===== src/rtl/car_mode_ctrl.sv =====
// -----------------------------------------------------------------------------
// car_mode_ctrl
//   Motion scheduler for the smart car. Decides which source owns the motors
//   (IR remote, line tracker, follower, ultrasonic avoider), inserts a brake
//   interval on every mode switch, runs a remote-command watchdog and
//   soft-ramps the PWM duty handed to the H-bridge driver.
//
// Ports
//   sys_clk    in   1  system clock
//   sys_rst_n  in   1  asynchronous reset, active low
//   ir_vld     in   1  one-cycle strobe, data_* valid this cycle
//   data_mode  in   8  mode code: 69 remote, 70 track, 71 follow, 68 avoid
//   data_pwm   in   8  speed code: 22 low, 25 mid, 13 high
//   data_move  in   8  move code: 24 fwd, 8 left, 90 right, 82 back, 28 stop
//   trk_dir    in   3  line-tracker direction request
//   flw_dir    in   3  follower direction request
//   avd_dir    in   3  avoider direction request
//   mode_state out  2  active mode: 0 remote, 1 track, 2 follow, 3 avoid
//   ctrl_state out  2  0 IDLE, 1 BRAKE, 2 RUN
//   motor_dir  out  3  0 STOP, 1 FWD, 2 BACK, 3 LEFT, 4 RIGHT
//   duty       out  8  PWM duty to motor driver
// -----------------------------------------------------------------------------
module car_mode_ctrl #(
  parameter int unsigned SW_STOP_CYC = 5_000_000,
  parameter int unsigned CMD_TIMEOUT = 25_000_000,
  parameter int unsigned RAMP_DIV    = 50_000,
  parameter logic [7:0]  RAMP_STEP   = 8'd8,
  parameter logic [7:0]  DUTY_LO     = 8'd100,
  parameter logic [7:0]  DUTY_MID    = 8'd170,
  parameter logic [7:0]  DUTY_HI     = 8'd255
) (
  input  logic       sys_clk,
  input  logic       sys_rst_n,
  input  logic       ir_vld,
  input  logic [7:0] data_mode,
  input  logic [7:0] data_pwm,
  input  logic [7:0] data_move,
  input  logic [2:0] trk_dir,
  input  logic [2:0] flw_dir,
  input  logic [2:0] avd_dir,
  output logic [1:0] mode_state,
  output logic [1:0] ctrl_state,
  output logic [2:0] motor_dir,
  output logic [7:0] duty
);

  typedef enum logic [1:0] {IDLE = 2'd0, BRAKE = 2'd1, RUN = 2'd2} ctrl_e;
  typedef enum logic [1:0] {M_REMOTE = 2'd0, M_TRACK = 2'd1, M_FOLLOW = 2'd2, M_AVOID = 2'd3} mode_e;

  localparam logic [2:0] D_STOP  = 3'd0;
  localparam logic [2:0] D_FWD   = 3'd1;
  localparam logic [2:0] D_BACK  = 3'd2;
  localparam logic [2:0] D_LEFT  = 3'd3;
  localparam logic [2:0] D_RIGHT = 3'd4;

  // Counters run 0..N-1, so they need clog2(N) bits (at least one).
  localparam int BRK_W = (SW_STOP_CYC > 1) ? $clog2(SW_STOP_CYC) : 1;
  localparam int WD_W  = (CMD_TIMEOUT > 1) ? $clog2(CMD_TIMEOUT) : 1;
  localparam int RMP_W = (RAMP_DIV    > 1) ? $clog2(RAMP_DIV)    : 1;
  localparam logic [BRK_W-1:0] BRK_LAST = BRK_W'(SW_STOP_CYC - 1);
  localparam logic [WD_W-1:0]  WD_LAST  = WD_W'(CMD_TIMEOUT - 1);
  localparam logic [RMP_W-1:0] RMP_LAST = RMP_W'(RAMP_DIV - 1);

  ctrl_e            state_q,   state_d;
  mode_e            mode_q,    mode_d;
  mode_e            target_q,  target_d;
  logic [BRK_W-1:0] brk_cnt_q, brk_cnt_d;
  logic [2:0]       rem_dir_q, rem_dir_d;
  logic [WD_W-1:0]  wd_cnt_q,  wd_cnt_d;
  logic [7:0]       spd_tgt_q, spd_tgt_d;
  logic [RMP_W-1:0] rmp_cnt_q, rmp_cnt_d;
  logic [2:0]       dir_q,     dir_d;
  logic [7:0]       duty_q,    duty_d;

  // Code decoders; unknown codes simply never raise their hit flag.
  logic       mode_hit, pwm_hit, move_hit;
  mode_e      mode_code;
  logic [7:0] pwm_duty;
  logic [2:0] move_dir;
  logic [8:0] duty_sum;

  always_comb begin
    // NOTE: every always_comb output gets a default first so no path infers a latch.
    mode_hit  = ir_vld;
    mode_code = M_REMOTE;
    case (data_mode)
      8'd69:   mode_code = M_REMOTE;
      8'd70:   mode_code = M_TRACK;
      8'd71:   mode_code = M_FOLLOW;
      8'd68:   mode_code = M_AVOID;
      default: mode_hit  = 1'b0;
    endcase

    pwm_hit  = ir_vld;
    pwm_duty = DUTY_MID;
    case (data_pwm)
      8'd22:   pwm_duty = DUTY_LO;
      8'd25:   pwm_duty = DUTY_MID;
      8'd13:   pwm_duty = DUTY_HI;
      default: pwm_hit  = 1'b0;
    endcase

    move_hit = ir_vld;
    move_dir = D_STOP;
    case (data_move)
      8'd24:   move_dir = D_FWD;
      8'd8:    move_dir = D_LEFT;
      8'd90:   move_dir = D_RIGHT;
      8'd82:   move_dir = D_BACK;
      8'd28:   move_dir = D_STOP;
      default: move_hit = 1'b0;
    endcase
  end

  // Mode FSM: brake on every switch, commit mode_state only on brake exit.
  always_comb begin
    state_d   = state_q;
    mode_d    = mode_q;
    target_d  = target_q;
    brk_cnt_d = brk_cnt_q;
    case (state_q)
      IDLE: begin
        if (mode_hit) begin
          target_d  = mode_code;
          brk_cnt_d = '0;
          state_d   = BRAKE;
        end
      end
      BRAKE: begin
        // A retarget takes priority over the brake expiring on the same cycle.
        if (mode_hit && (mode_code != target_q)) begin
          target_d  = mode_code;
          brk_cnt_d = '0;
        end else if (brk_cnt_q == BRK_LAST) begin
          brk_cnt_d = '0;
          mode_d    = target_q;
          state_d   = RUN;
        end else begin
          brk_cnt_d = brk_cnt_q + 1'b1;
        end
      end
      RUN: begin
        if (mode_hit && (mode_code != mode_q)) begin
          target_d  = mode_code;
          brk_cnt_d = '0;
          state_d   = BRAKE;
        end
      end
      default: state_d = IDLE;
    endcase
  end

  // Remote direction register and its command watchdog.
  always_comb begin
    rem_dir_d = rem_dir_q;
    wd_cnt_d  = wd_cnt_q;
    if ((state_q == BRAKE) && (state_d == RUN) && (target_q == M_REMOTE)) begin
      rem_dir_d = D_STOP;
      wd_cnt_d  = '0;
    end else if ((state_q == RUN) && (mode_q == M_REMOTE)) begin
      if (move_hit) begin
        rem_dir_d = move_dir;
        wd_cnt_d  = '0;
      end else if (rem_dir_q != D_STOP) begin
        if (wd_cnt_q == WD_LAST) begin
          rem_dir_d = D_STOP;
          wd_cnt_d  = '0;
        end else begin
          wd_cnt_d  = wd_cnt_q + 1'b1;
        end
      end
    end
  end

  // Direction and duty ramp are computed from next-state values so that the
  // registered outputs change on the same edge that samples ir_vld.
  always_comb begin
    spd_tgt_d = pwm_hit ? pwm_duty : spd_tgt_q;

    dir_d = D_STOP;
    if (state_d == RUN) begin
      case (mode_d)
        M_REMOTE: dir_d = rem_dir_d;
        M_TRACK:  dir_d = trk_dir;
        M_FOLLOW: dir_d = flw_dir;
        M_AVOID:  dir_d = avd_dir;
        default:  dir_d = D_STOP;
      endcase
    end
    if (dir_d > D_RIGHT) dir_d = D_STOP;

    // Saturate against the target in 9 bits: no 8-bit wrap, and a lowered
    // target pulls duty straight down on the next step tick.
    duty_sum  = {1'b0, duty_q} + {1'b0, RAMP_STEP};
    duty_d    = duty_q;
    rmp_cnt_d = rmp_cnt_q;
    if ((dir_d == D_STOP) || (dir_d != dir_q)) begin
      duty_d    = '0;
      rmp_cnt_d = '0;
    end else if (rmp_cnt_q == RMP_LAST) begin
      rmp_cnt_d = '0;
      duty_d    = (duty_sum >= {1'b0, spd_tgt_q}) ? spd_tgt_q : duty_sum[7:0];
    end else begin
      rmp_cnt_d = rmp_cnt_q + 1'b1;
    end
  end

  always_ff @(posedge sys_clk or negedge sys_rst_n) begin
    if (!sys_rst_n) begin
      state_q   <= IDLE;
      mode_q    <= M_REMOTE;
      target_q  <= M_REMOTE;
      brk_cnt_q <= '0;
      rem_dir_q <= D_STOP;
      wd_cnt_q  <= '0;
      spd_tgt_q <= DUTY_MID;
      rmp_cnt_q <= '0;
      dir_q     <= D_STOP;
      duty_q    <= '0;
    end else begin
      // NOTE: state registers use non-blocking assignment so every flop samples pre-edge values.
      state_q   <= state_d;
      mode_q    <= mode_d;
      target_q  <= target_d;
      brk_cnt_q <= brk_cnt_d;
      rem_dir_q <= rem_dir_d;
      wd_cnt_q  <= wd_cnt_d;
      spd_tgt_q <= spd_tgt_d;
      rmp_cnt_q <= rmp_cnt_d;
      dir_q     <= dir_d;
      duty_q    <= duty_d;
    end
  end

  assign ctrl_state = state_q;
  assign mode_state = mode_q;
  assign motor_dir  = dir_q;
  assign duty       = duty_q;

endmodule


===== config.mk =====
export PLATFORM = asap7
export DESIGN_NAME = car_mode_ctrl
export DESIGN_NICKNAME = d
export VERILOG_FILES = /design/src/rtl/car_mode_ctrl.sv
export SDC_FILE = /design/constraint.sdc
export NUM_CORES = 1
export LEC_CHECK = 0
export BUFFER_PORTS_ARGS = -buffer_cell BUFx2_ASAP7_75t_R
export CORE_MARGIN = 1
export CORE_UTILIZATION = 50
export CORNER = BC
export DETAILED_ROUTE_END_ITERATION = 7
export PLACE_DENSITY = 0.7
export SLEW_MARGIN = 20
export SYNTH_ARGS = -nofsm -noshare
export SYNTH_HDL_FRONTEND = slang
export SYNTH_SLANG_ARGS = --single-unit

===== constraint.sdc =====
# times in ps, capacitances in fF
create_clock -name sys_clk -period 620 [get_ports sys_clk]
set_input_delay 62 -clock sys_clk [delete_from_list [all_inputs] [get_ports sys_clk]]
set_output_delay 62 -clock sys_clk [all_outputs]
set_load 1 [all_outputs]

== Word-level counts from Yosys, hierarchy flattened ==
Cells that the tools add are included.

* Bits in registers: 92
* Word-level logic and storage cells: 106

* Add/subtract/negate cells: 4
* Order comparisons: 2
* Equal/unequal tests: 27
* Multiplexer cells: 41
* Reductions and logical operators: 22

{| class="wikitable"
|+ Operators by type and width
! cell !! count
|-
| two-way mux 25 bit || 5
|-
| two-way mux 23 bit || 4
|-
| case mux 23 bit (3 select lines) || 1
|-
| equality test 8 x 7 -> 1 bit, second input constant || 6
|-
| equality test 8 x 5 -> 1 bit, second input constant || 4
|-
| two-way mux 16 bit || 2
|-
| adder 25 x 1 -> 25 bit, second input constant || 1
|-
| equality test 25 bit, second input constant || 1
|-
| two-way mux 8 bit || 3
|-
| case mux 3 bit (4 select lines) || 2
|-
| adder 23 x 1 -> 23 bit, second input constant || 1
|-
| equality test 23 bit, second input constant || 1
|-
| two-way mux 3 bit || 7
|-
| two-way mux 2 bit || 10
|-
| case mux 2 bit (3 select lines) || 3
|-
| adder 16 x 1 -> 16 bit, second input constant || 1
|-
| equality test 16 bit, second input constant || 1
|-
| equality test 8 x 4 -> 1 bit, second input constant || 2
|-
| case mux 8 bit (2 select lines) || 1
|-
| adder 8 x 4 -> 9 bit, second input constant || 1
|-
| >= comparator 9 x 8 -> 1 bit || 1
|-
| nonzero test 3 bit || 3
|-
| equality test 2 bit, second input constant || 4
|-
| logical NOT 2 bit || 4
|-
| 16 further kinds || 27
|}

== Depth between registers and ports, before layout ==
Gate-level depths: netlist of run 1.

* Depth after elaboration: 17
* Mapped depth: 13

== Worst setup path after synthesis of run 1 ==
No wires, ideal clock.

* Path kind: reg2reg
* Start point: register brk_cnt_q[1]
* End point: register wd_cnt_q[21]
* Data arrival time: 361.2 ps
* Data required time: 605.4 ps
* Path slack: 244.2 ps
* Cell stages (with the launch flop): 11
* Buffers on the path: 0
* Cells stage by stage: DFFASRHQNx1 OR4x1 OR3x2 OR2x2 AOI211x1 AOI21x1 OR5x2 OR5x1 OR3x2 XOR2x2 AND2x2

* Longest elaborated chain between the ends: 9
* Elaborated cells between the ends (all ways): 11
* Those cells by class: eq/ne (2); mux (4); reduce/logical (5)

{| class="wikitable"
|+ RTL lines
! what !! line !! RTL
|-
| from (decl) || 67 || <nowiki>logic [BRK_W-1:0] brk_cnt_q, brk_cnt_d;</nowiki>
|-
| from (signal assigned) || 225 || <nowiki>brk_cnt_q <= brk_cnt_d;</nowiki>
|-
| equality test 23 bit (*) || 134 || <nowiki>end else if (brk_cnt_q == BRK_LAST) begin</nowiki>
|-
| two-way mux 2 bit (*) || 134 ||
|-
| two-way mux 2 bit (*) || 131 || <nowiki>if (mode_hit && (mode_code != target_q)) begin</nowiki>
|-
| case mux 2 bit (3 select lines) (*) || 121 || <nowiki>case (state_q)</nowiki>
|-
| equality test 2 bit (*) || 157 || <nowiki>if ((state_q == BRAKE) && (state_d == RUN) && (target_q == M_REMOTE)) begin</nowiki>
|-
| logical AND 1 bit (*) (2 in a row) || 157 ||
|-
| nonzero test 3 bit (no source line) or nonzero test 2 bit (tied branches) || n/a ||
|-
| AND reduction 2 bit (no source line) || n/a ||
|-
| to (signal assigned) || 227 || <nowiki>wd_cnt_q <= wd_cnt_d;</nowiki>
|-
| to (decl) || 69 || <nowiki>logic [WD_W-1:0] wd_cnt_q, wd_cnt_d;</nowiki>
|}

Every way passes the cells marked *; elsewhere a longest branch is shown, timed or not.
A chain may end at the register's enable or synchronous reset.

== Final worst setup path of run 1 ==
* Start point: register brk_cnt_q[18]
* End point: register wd_cnt_q[21]

The elaborated chain is that of the path after synthesis.

==> results.json, run 1 <==
{
  "instances_no_fill": 785,
  "cp_top_family": "simple AND/OR/NAND/NOR gates",
  "grtUsagem3_pct": 18.5,
  "grt.overflow.total": 0,
  "worst_slack_ps": 218,
  "path_buf_inv": 0,
  "totalWireLength_um": 1470,
  "required_ps": 656,
  "start_kind": "register",
  "rsz0062_at_grt": "no",
  "portBuffers": 50,
  "drt_first_pass_iters": 4,
  "drive_gt1_share_pct": 27.1,
  "path_cells": "OR2x2 -> OR4x1 -> OR2x2 -> AOI211x1 -> AOI21x1 -> OR5x2 -> OR5x1 -> OR3x2 -> XOR2x2 -> AND2x2",
  "grt_max_degree": 58,
  "htreeDepth": 3,
  "gr-usage-m2_pct": 19.2,
  "synthFlopType": "DFFASRHQNx1",
  "slowest_delay_ps": 54,
  "vias": 5652,
  "antenna_cells": 0,
  "row_count": 46,
  "max-vdd-ir-drop_mv": 1.22,
  "synth_common_cells": "DFFASRHQNx1, AND3x1, INVx1",
  "postCtsSetupRepairBufs": 0,
  "seq_area_frac_synth_pct": 41.8,
  "setup_tns_ps": 0,
  "hp-class": "input port to register",
  "hold_violations": 0,
  "wl_per_cell_um": 1.87,
  "cts_buffers": 9,
  "routabilityCongestion": 0.556,
  "synth_cell_types": 44,
  "initial_utilization_pct": 50.7,
  "crit_fanout": 8,
  "power_density_nw_per_um2": 3750,
  "cts_hold_buf": 0,
  "first_iter_violations": 189,
  "clk_pin_slew_worst_paths_ps": 21,
  "drv_cap": 0,
  "p_leak_nw": 47.7,
  "grt_use_m4_pct": 1.75,
  "syn_inst": 558,
  "min_period_ps": 402,
  "grt_pass1_vias": 5263,
  "layout.nets": 724,
  "syn_area_um2": 78.9,
  "skew_ps": 4.11,
  "placed_cells": 769,
  "crit_type": "register to register",
  "cp_common_cell": "OR2x2",
  "drtAntennaViolNets": 0,
  "insertion_delay_ps": 50,
  "avgSynthCellArea_um2": 0.141,
  "ios": 51,
  "grt_pass1_wl_um": 2420,
  "slowest_stage": "DFFASRHQNx1",
  "async_flop_share_pct": 100,
  "crit_path_end_kind": "register",
  "worstMarginPinSlew_ps": 131,
  "final_max_slew_viol_count": 0,
  "totalPowerFinal_w": 0.000336,
  "fmax_mhz": 2490,
  "cts_tree": "done",
  "synth_most_common_cell": "DFFASRHQNx1",
  "synth_area_leaders": "DFFASRHQNx1, AND3x1, NAND2x1",
  "yosysTopAreaCellShare_pct": 41.8,
  "place_ws_ps": 216,
  "synth_seq_cells": 87,
  "track_usage_pct": 8.66,
  "clock-sinks": 87,
  "hpwlAfterDp_um": 1080,
  "syn_to_final_growth_pct": 13.6,
  "cts_buffer_depth": 2,
  "yosys.area.top_type": "DFFASRHQNx1",
  "slew_headroom_pct": 59.1,
  "period_share_pct": 64.8,
  "via_per_inst": 7.20,
  "final_core_util_pct": 57.6,
  "die_w_um": 14.6,
  "cp_data_arrival_time_ps": 439,
  "chipHeight_um": 14.6,
  "status": "finished, final reports clean",
  "cts-root-buf": "BUFx4",
  "setup_viol": 0,
  "die_area_um2": 212,
  "cts_resized": 0,
  "yosys_warnings": 1,
  "placeableCoreArea_um2": 156,
  "grt-busiest-layer": "M2",
  "drc": 0
}
==> cell usage in the layout (no fill, tap or decap), types with 23 or more instances in the layout <==
master / netlist / final
OR2x2: 23 / 23
AND2x2: 35 / 35
OR3x1: 38 / 38
DFFASRHQNx1: 87 / 87
BUFx2: 15 / 51
AND3x1: 57 / 57
NAND2x1: 39 / 39
TIEHIx1: 1 / 87
INVx1: 55 / 55
OAI21x1: 27 / 27
==> power breakdown <==
part           switching [W]  leakage (nW)  total [W]  internal (W)
Sequential        0.00000614          9.53   0.000151      0.000145
Clock              0.0000781          1.31   0.000132     0.0000534
Combinational      0.0000318          36.9  0.0000533     0.0000215
Total               0.000116          47.7   0.000336      0.000220
==> path summary, 6_finish.rpt <==
check | cells after the start | slack [ps] | startpoint | endpoint
worst min register to register | 2 | 49 | rmp_cnt_q[3] | rmp_cnt_q[3]
worst min-delay path | 2 | 22 | data_pwm[4] | spd_tgt_q[4]
worst max-delay path | 10 | 218 | brk_cnt_q[18] | wd_cnt_q[21]
max in group asynchronous | 2 | 495 | sys_rst_n | wd_cnt_q[5]
min in group asynchronous | 1 | 29 | sys_rst_n | rmp_cnt_q[7]
worst max register to register | 10 | 218 | brk_cnt_q[18] | wd_cnt_q[21]
==> cells by family (layout without fill, tap and decap cells) <==
| group | count (synthesis) | in the layout | share of synthesized area, % |
|---|---|---|---|
| other cells | 1 | 87 | 0.0554 |
| fa+ha+maj | 2 | 2 | 0.333 |
| xor+xnor | 27 | 27 | 5.51 |
| buf+inv | 73 | 122 | 4.77 |
| flops | 87 | 87 | 41.8 |
| compound gates | 101 | 101 | 16.0 |
| simple gates | 267 | 267 | 31.6 |
==> area by class of cell <==
type / count / area (µm²)
multi-input combinational: 397 / 42.1
clock buffer: 11 / 1.22
tap: 92 / 2.68
fill: 844 / 66.0
clock inverter: 5 / 0.671
inverter: 55 / 2.41
tie: 87 / 3.81
sequential: 87 / 33.0
timing repair buffer: 51 / 3.73
==> state kept, by name (all words and copies together), names as in the netlist <==
name,count
motor_dir,3
rem_dir_q,3
target_q,2
ctrl_state,2
spd_tgt_q,3
wd_cnt_q,25
mode_state,2
rmp_cnt_q,16
duty,8
brk_cnt_q,23
==> routing by layer <==
metal  wire (µm)  vias to the layer above
M1             -                     2147
M2           558                     3179
M3           755                      280
M4           106                       46
M5            45                        0
M6             0                        0
M7             0                        -
==> through the flow <==
| stage | instance area [µm²] | hold slack [ps] |
|---|---|---|
| 3_5_place_dp | 87.7 | 48.2 |
| 5_1_grt | 89.6 | 19.2 |
| 4_1_cts | 89.6 | 19.8 |
| 2_1_floorplan | 82.7 | 36.2 |
| 6_report | 89.6 | 21.7 |
| 3_3_place_gp | 87.7 | 47.5 |
Note: power is estimated with default switching activity, not from simulation.
==> run 2: changes to the inputs <==
Clock period 620 ps to 404 ps, I/O delays scaled along.
==> results.json, run 2 (synthesis gave the netlist of run 1 again) <==
{
  "insertion_delay_ps": 49,
  "drv_cap": 0,
  "max-vdd-ir-drop_mv": 1.82,
  "period_share_pct": 92.4,
  "drt_first_pass_iters": 2,
  "crit_path_end_kind": "register",
  "final_cell_mix": "DFFASRHQNx1, TIEHIx1, AND3x1",
  "drc": 0,
  "portBuffers": 50,
  "hpwlAfterDp_um": 1090,
  "postCtsSetupRepairBufs": 0,
  "clk_pin_slew_worst_paths_ps": 20,
  "first_iter_violations": 178,
  "r2r_setup_slack_ps": 31,
  "drive_gt1_share_pct": 28.0,
  "ios": 51,
  "vias": 5695,
  "skew_ps": 3.42,
  "grt_pass1_wl_um": 2390,
  "place_ws_ps": 29.1,
  "min_from": "data_mode[0]",
  "wl_per_cell_um": 1.83,
  "critPathCapture": "wd_cnt_q[21]",
  "routabilityCongestion": 0.563,
  "start_kind": "register",
  "rr_startpoint": "brk_cnt_q[18]",
  "clock-sinks": 87,
  "largest_register_ff_count": 25,
  "crit_fanout": 6,
  "grt.overflow.total": 0,
  "cts_buffers": 9,
  "die_w_um": 14.6,
  "chipHeight_um": 14.6,
  "row_count": 46,
  "drtAntennaViolNets": 0,
  "power_density_nw_per_um2": 5690,
  "placeableCoreArea_um2": 156,
  "required_ps": 440,
  "grt_pass1_vias": 5344,
  "p_leak_nw": 48.8,
  "htreeDepth": 3,
  "grt_max_degree": 46,
  "setup_tns_ps": 0,
  "worst_slack_ps": 30.7,
  "crit_start": "brk_cnt_q[18]",
  "fin_hold_ws_ps": 11.8,
  "largestRegisters": "wd_cnt_q (25), brk_cnt_q (23), rmp_cnt_q (16)",
  "ff2ff_path_depth": 10,
  "track_usage_pct": 8.56,
  "seqCellArea_um2": 33.0,
  "antenna_cells": 0,
  "cts-root-buf": "BUFx4",
  "hp-class": "input port to register",
  "cts_tree": "done",
  "layout.nets": 732,
  "hold_violations": 0,
  "top_register": "wd_cnt_q",
  "cts_buffer_depth": 2,
  "worstMarginPinSlew_ps": 150,
  "totalWireLength_um": 1450,
  "status": "finished, final reports clean",
  "syn_to_final_growth_pct": 14.2,
  "nFillCells": 823,
  "fmax_mhz": 2680,
  "crit_type": "register to register",
  "initial_utilization_pct": 50.7,
  "setup_viol": 0,
  "cp_data_arrival_time_ps": 409,
  "via_per_inst": 7.18,
  "min_period_ps": 373,
  "die_area_um2": 212,
  "multi_input_area_um2": 42.1,
  "worstReg2RegEnd": "wd_cnt_q[21]",
  "slew_headroom_pct": 53.2,
  "final_max_slew_viol_count": 0,
  "rsz0062_at_grt": "no"
}
[run 2: changes by cell type in the layout (fill, tap and decap cells not counted), sizes merged]
cell     delta
BUF         +9
CKINVDC     -1
[run 2: per-layer routing]
| metal | track usage, % | routed length [µm] | vias to the layer above |
|---|---|---|---|
| M7 | 0 | 0 | - |
| M6 | 0 | 0 | 0 |
| M5 | 2.72 | 46 | 0 |
| M4 | 1.95 | 105 | 45 |
| M3 | 18.0 | 744 | 258 |
| M2 | 19.0 | 556 | 3230 |
| M1 | - | - | 2162 |
[run 2: worst max-delay path: stages, from the launching register on]
cell and delay [ps]:
DFFASRHQNx1 54, OR2x2 25, OR4x1 32, OR2x2 25, AOI211x1 36, AOI21x1 19
OR5x2 50, OR5x1 42, OR3x2 34, XOR2x2 27, AND2x2 14
[run 2: worst min path at each step]
stage | cells after the start | end | slack [ps]
floorplan | 0 | spd_tgt_q[3] | 15
CTS | 3 | spd_tgt_q[4] | 10
finish | 3 | target_q[0] | 12
detailed placement | 2 | brk_cnt_q[5] | 49
global placement | 2 | rmp_cnt_q[2] | 48
global route | 3 | spd_tgt_q[4] | 9
[run 2: timing repair]
action	in CTS	in global routing
endpoints found under the hold margin	1	0
gates resized for setup	0	0
hold buffers	1	0
[run 2: area by class of cell]
class	count	area share, %
inverters	55	2.67
tie cells	87	4.22
well taps	92	2.98
flip-flops and latches	87	36.6
repair buffers	59	4.97
clock buffers	12	1.44
multi-input cells	397	46.7
clock inverters	4	0.388
[run 2: metrics by stage]
stage / total power [W] / std cells / cell area (µm²) / utilization, %
4_1_cts: 0.000515 / 793 / 90.1 / 57.9
2_1_floorplan: 0.000298 / 644 / 82.7 / -
5_1_grt: 0.000530 / 793 / 90.1 / 57.9
3_3_place_gp: 0.000319 / 776 / 88.4 / 56.8
3_5_place_dp: 0.000321 / 776 / 88.4 / 56.8
6_report: 0.000513 / 793 / 90.1 / 57.9
[run 2: power by group]
part | internal, W | switching [W] | total, W
Clock | 0.0000826 | 0.000115 | 0.000198
Sequential | 0.000222 | 0.00000898 | 0.000231
Combinational | 0.0000336 | 0.0000500 | 0.0000836
Total | 0.000338 | 0.000174 | 0.000513
==> run 3: changes to the inputs <==
Settings changed: REMOVE_ABC_BUFFERS set to 1.
==> results.json, run 3 (synthesis gave the netlist of run 1 again) <==
{
  "status": "finished, final reports clean",
  "required_ps": 439,
  "wl_m3_um": 717,
  "hpwlAfterDp_um": 1060,
  "cts_tree": "done",
  "rr_startpoint": "brk_cnt_q[18]",
  "layout.nets": 731,
  "cts-root-buf": "BUFx4",
  "drive_gt1_share_pct": 27.9,
  "placeableCoreArea_um2": 156,
  "antenna_cells": 0,
  "row_count": 46,
  "crit_start": "brk_cnt_q[18]",
  "wl_per_cell_um": 1.79,
  "vias": 5616,
  "cp_common_cell": "OR2x2",
  "rsz0062_at_grt": "no",
  "setup_viol": 0,
  "drc": 0,
  "path_buf_inv": 0,
  "clk_pin_slew_worst_paths_ps": 19,
  "slowest_stage": "DFFASRHQNx1",
  "fmax_mhz": 2660,
  "totalPowerFinal_w": 0.000545,
  "path_cells": "OR2x2 -> OR4x1 -> OR2x2 -> AOI211x1 -> AOI21x1 -> OR5x2 -> OR5x1 -> OR3x2 -> XOR2x2 -> AND2x2",
  "ff2ff_path_depth": 10,
  "seqCellArea_um2": 33.0,
  "chipHeight_um": 14.6,
  "final_max_slew_viol_count": 0,
  "ios": 51,
  "drv_cap": 0,
  "min_from": "data_pwm[4]",
  "r2r_setup_slack_ps": 29,
  "multi_input_area_um2": 42.1,
  "cts_buffers": 9,
  "slew_headroom_pct": 52.7,
  "m4_length_um": 116,
  "cp_top_family": "simple AND/OR/NAND/NOR gates",
  "cts_buffer_depth": 2,
  "largestRegisters": "wd_cnt_q (25), brk_cnt_q (23), rmp_cnt_q (16)",
  "syn_to_final_growth_pct": 14.6,
  "die_area_um2": 212,
  "slowest_delay_ps": 53,
  "crit_type": "register to register",
  "cp_data_arrival_time_ps": 410,
  "drt_first_pass_iters": 3,
  "wl_m2_um": 545,
  "initial_utilization_pct": 50.7,
  "p_leak_nw": 49.1,
  "grt_max_degree": 49,
  "max-vdd-ir-drop_mv": 2.02,
  "grt_pass1_vias": 5286,
  "nFillCells": 816,
  "skew_ps": 3.65,
  "track_usage_pct": 8.33,
  "drtAntennaViolNets": 0,
  "insertion_delay_ps": 49,
  "start_kind": "register",
  "totalWireLength_um": 1420,
  "setup_tns_ps": 0,
  "worstReg2RegEnd": "wd_cnt_q[21]",
  "grt_pass1_wl_um": 2360,
  "top_register": "wd_cnt_q",
  "worstMarginPinSlew_ps": 151,
  "grt.overflow.total": 0,
  "die_w_um": 14.6,
  "period_share_pct": 92.9,
  "portBuffers": 50,
  "whs_path_depth": 3,
  "holdPathEnd": "spd_tgt_q[4]",
  "crit_path_end_kind": "register",
  "largest_register_ff_count": 25,
  "min_period_ps": 375,
  "via_per_inst": 7.09,
  "power_density_nw_per_um2": 6030,
  "crit_fanout": 6,
  "first_iter_violations": 151,
  "routabilityCongestion": 0.570,
  "hp-class": "input port to register",
  "hold_violations": 0,
  "htreeDepth": 3,
  "clock-sinks": 87,
  "final_cell_mix": "DFFASRHQNx1, TIEHIx1, AND3x1"
}
run 3: changes by cell type in the layout (fill, tap and decap cells not counted):
| cell | delta |
|---|---|
| INVx4 | -2 |
| BUFx3 | -1 |
| INVx5 | -1 |
| BUFx8 | +1 |
| BUFx12 | +2 |
run 3: final cells by class:
| type | instances | share of cell area, % |
|---|---|---|
| Clock buffer | 15 | 2.15 |
| Timing Repair Buffer | 58 | 4.85 |
| Tie cell | 87 | 4.21 |
| Clock inverter | 1 | 0.0806 |
| Multi-Input combinational cell | 397 | 46.6 |
| Tap cell | 92 | 2.97 |
| Sequential cell | 87 | 36.5 |
| Inverter | 55 | 2.66 |
run 3: worst max path at each step:
stage,end,slack (ps),cells after the start
6_report,wd_cnt_q[21],29,10
5_1_grt,wd_cnt_q[21],20,10
4_1_cts,wd_cnt_q[21],30,10
3_5_place_dp,duty[7],28,11
3_3_place_gp,duty[0],30,11
2_1_floorplan,wd_cnt_q[21],28,10
run 3: per-layer routing:
| layer | GRT usage [%] | share of wire (%) |
|---|---|---|
| M7 | 0 | 0 |
| M6 | 0 | 0 |
| M5 | 2.41 | 2.9 |
| M4 | 2.18 | 8.2 |
| M3 | 17.1 | 50 |
| M2 | 18.9 | 38 |
run 3: worst reg2reg max path, stage by stage, from the launching register on:
cell         delay [ps]
DFFASRHQNx1          53
OR2x2                26
OR4x1                32
OR2x2                25
AOI211x1             36
AOI21x1              22
OR5x2                50
OR5x1                43
OR3x2                34
XOR2x2               27
AND2x2               14
run 3: where the power goes:
part           switching [W]  total (W)  internal, W
Sequential        0.00000918   0.000232     0.000222
Combinational      0.0000493  0.0000829    0.0000336
Clock               0.000109   0.000230     0.000122
Total               0.000167   0.000545     0.000378
run 3: per-stage QoR:
step	instance area (µm²)	std cells	worst slack, ps	hold slack, ps	util [%]
after floorplan	81.3	626	28.0	14.6	-
after global placement	88.3	775	30.5	48.3	56.8
after CTS	90.4	792	30.1	11.1	58.1
after global routing	90.4	792	20.1	10.2	58.1
final	90.4	792	28.7	13.0	58.1
after detailed placement	88.3	775	27.5	48.0	56.8
run 3: timing repair:
action,4_1_cts,5_1_grt
setup buffers,0,0
endpoints found under the hold margin,1,0
resized for setup,0,0
hold buffers,1,0
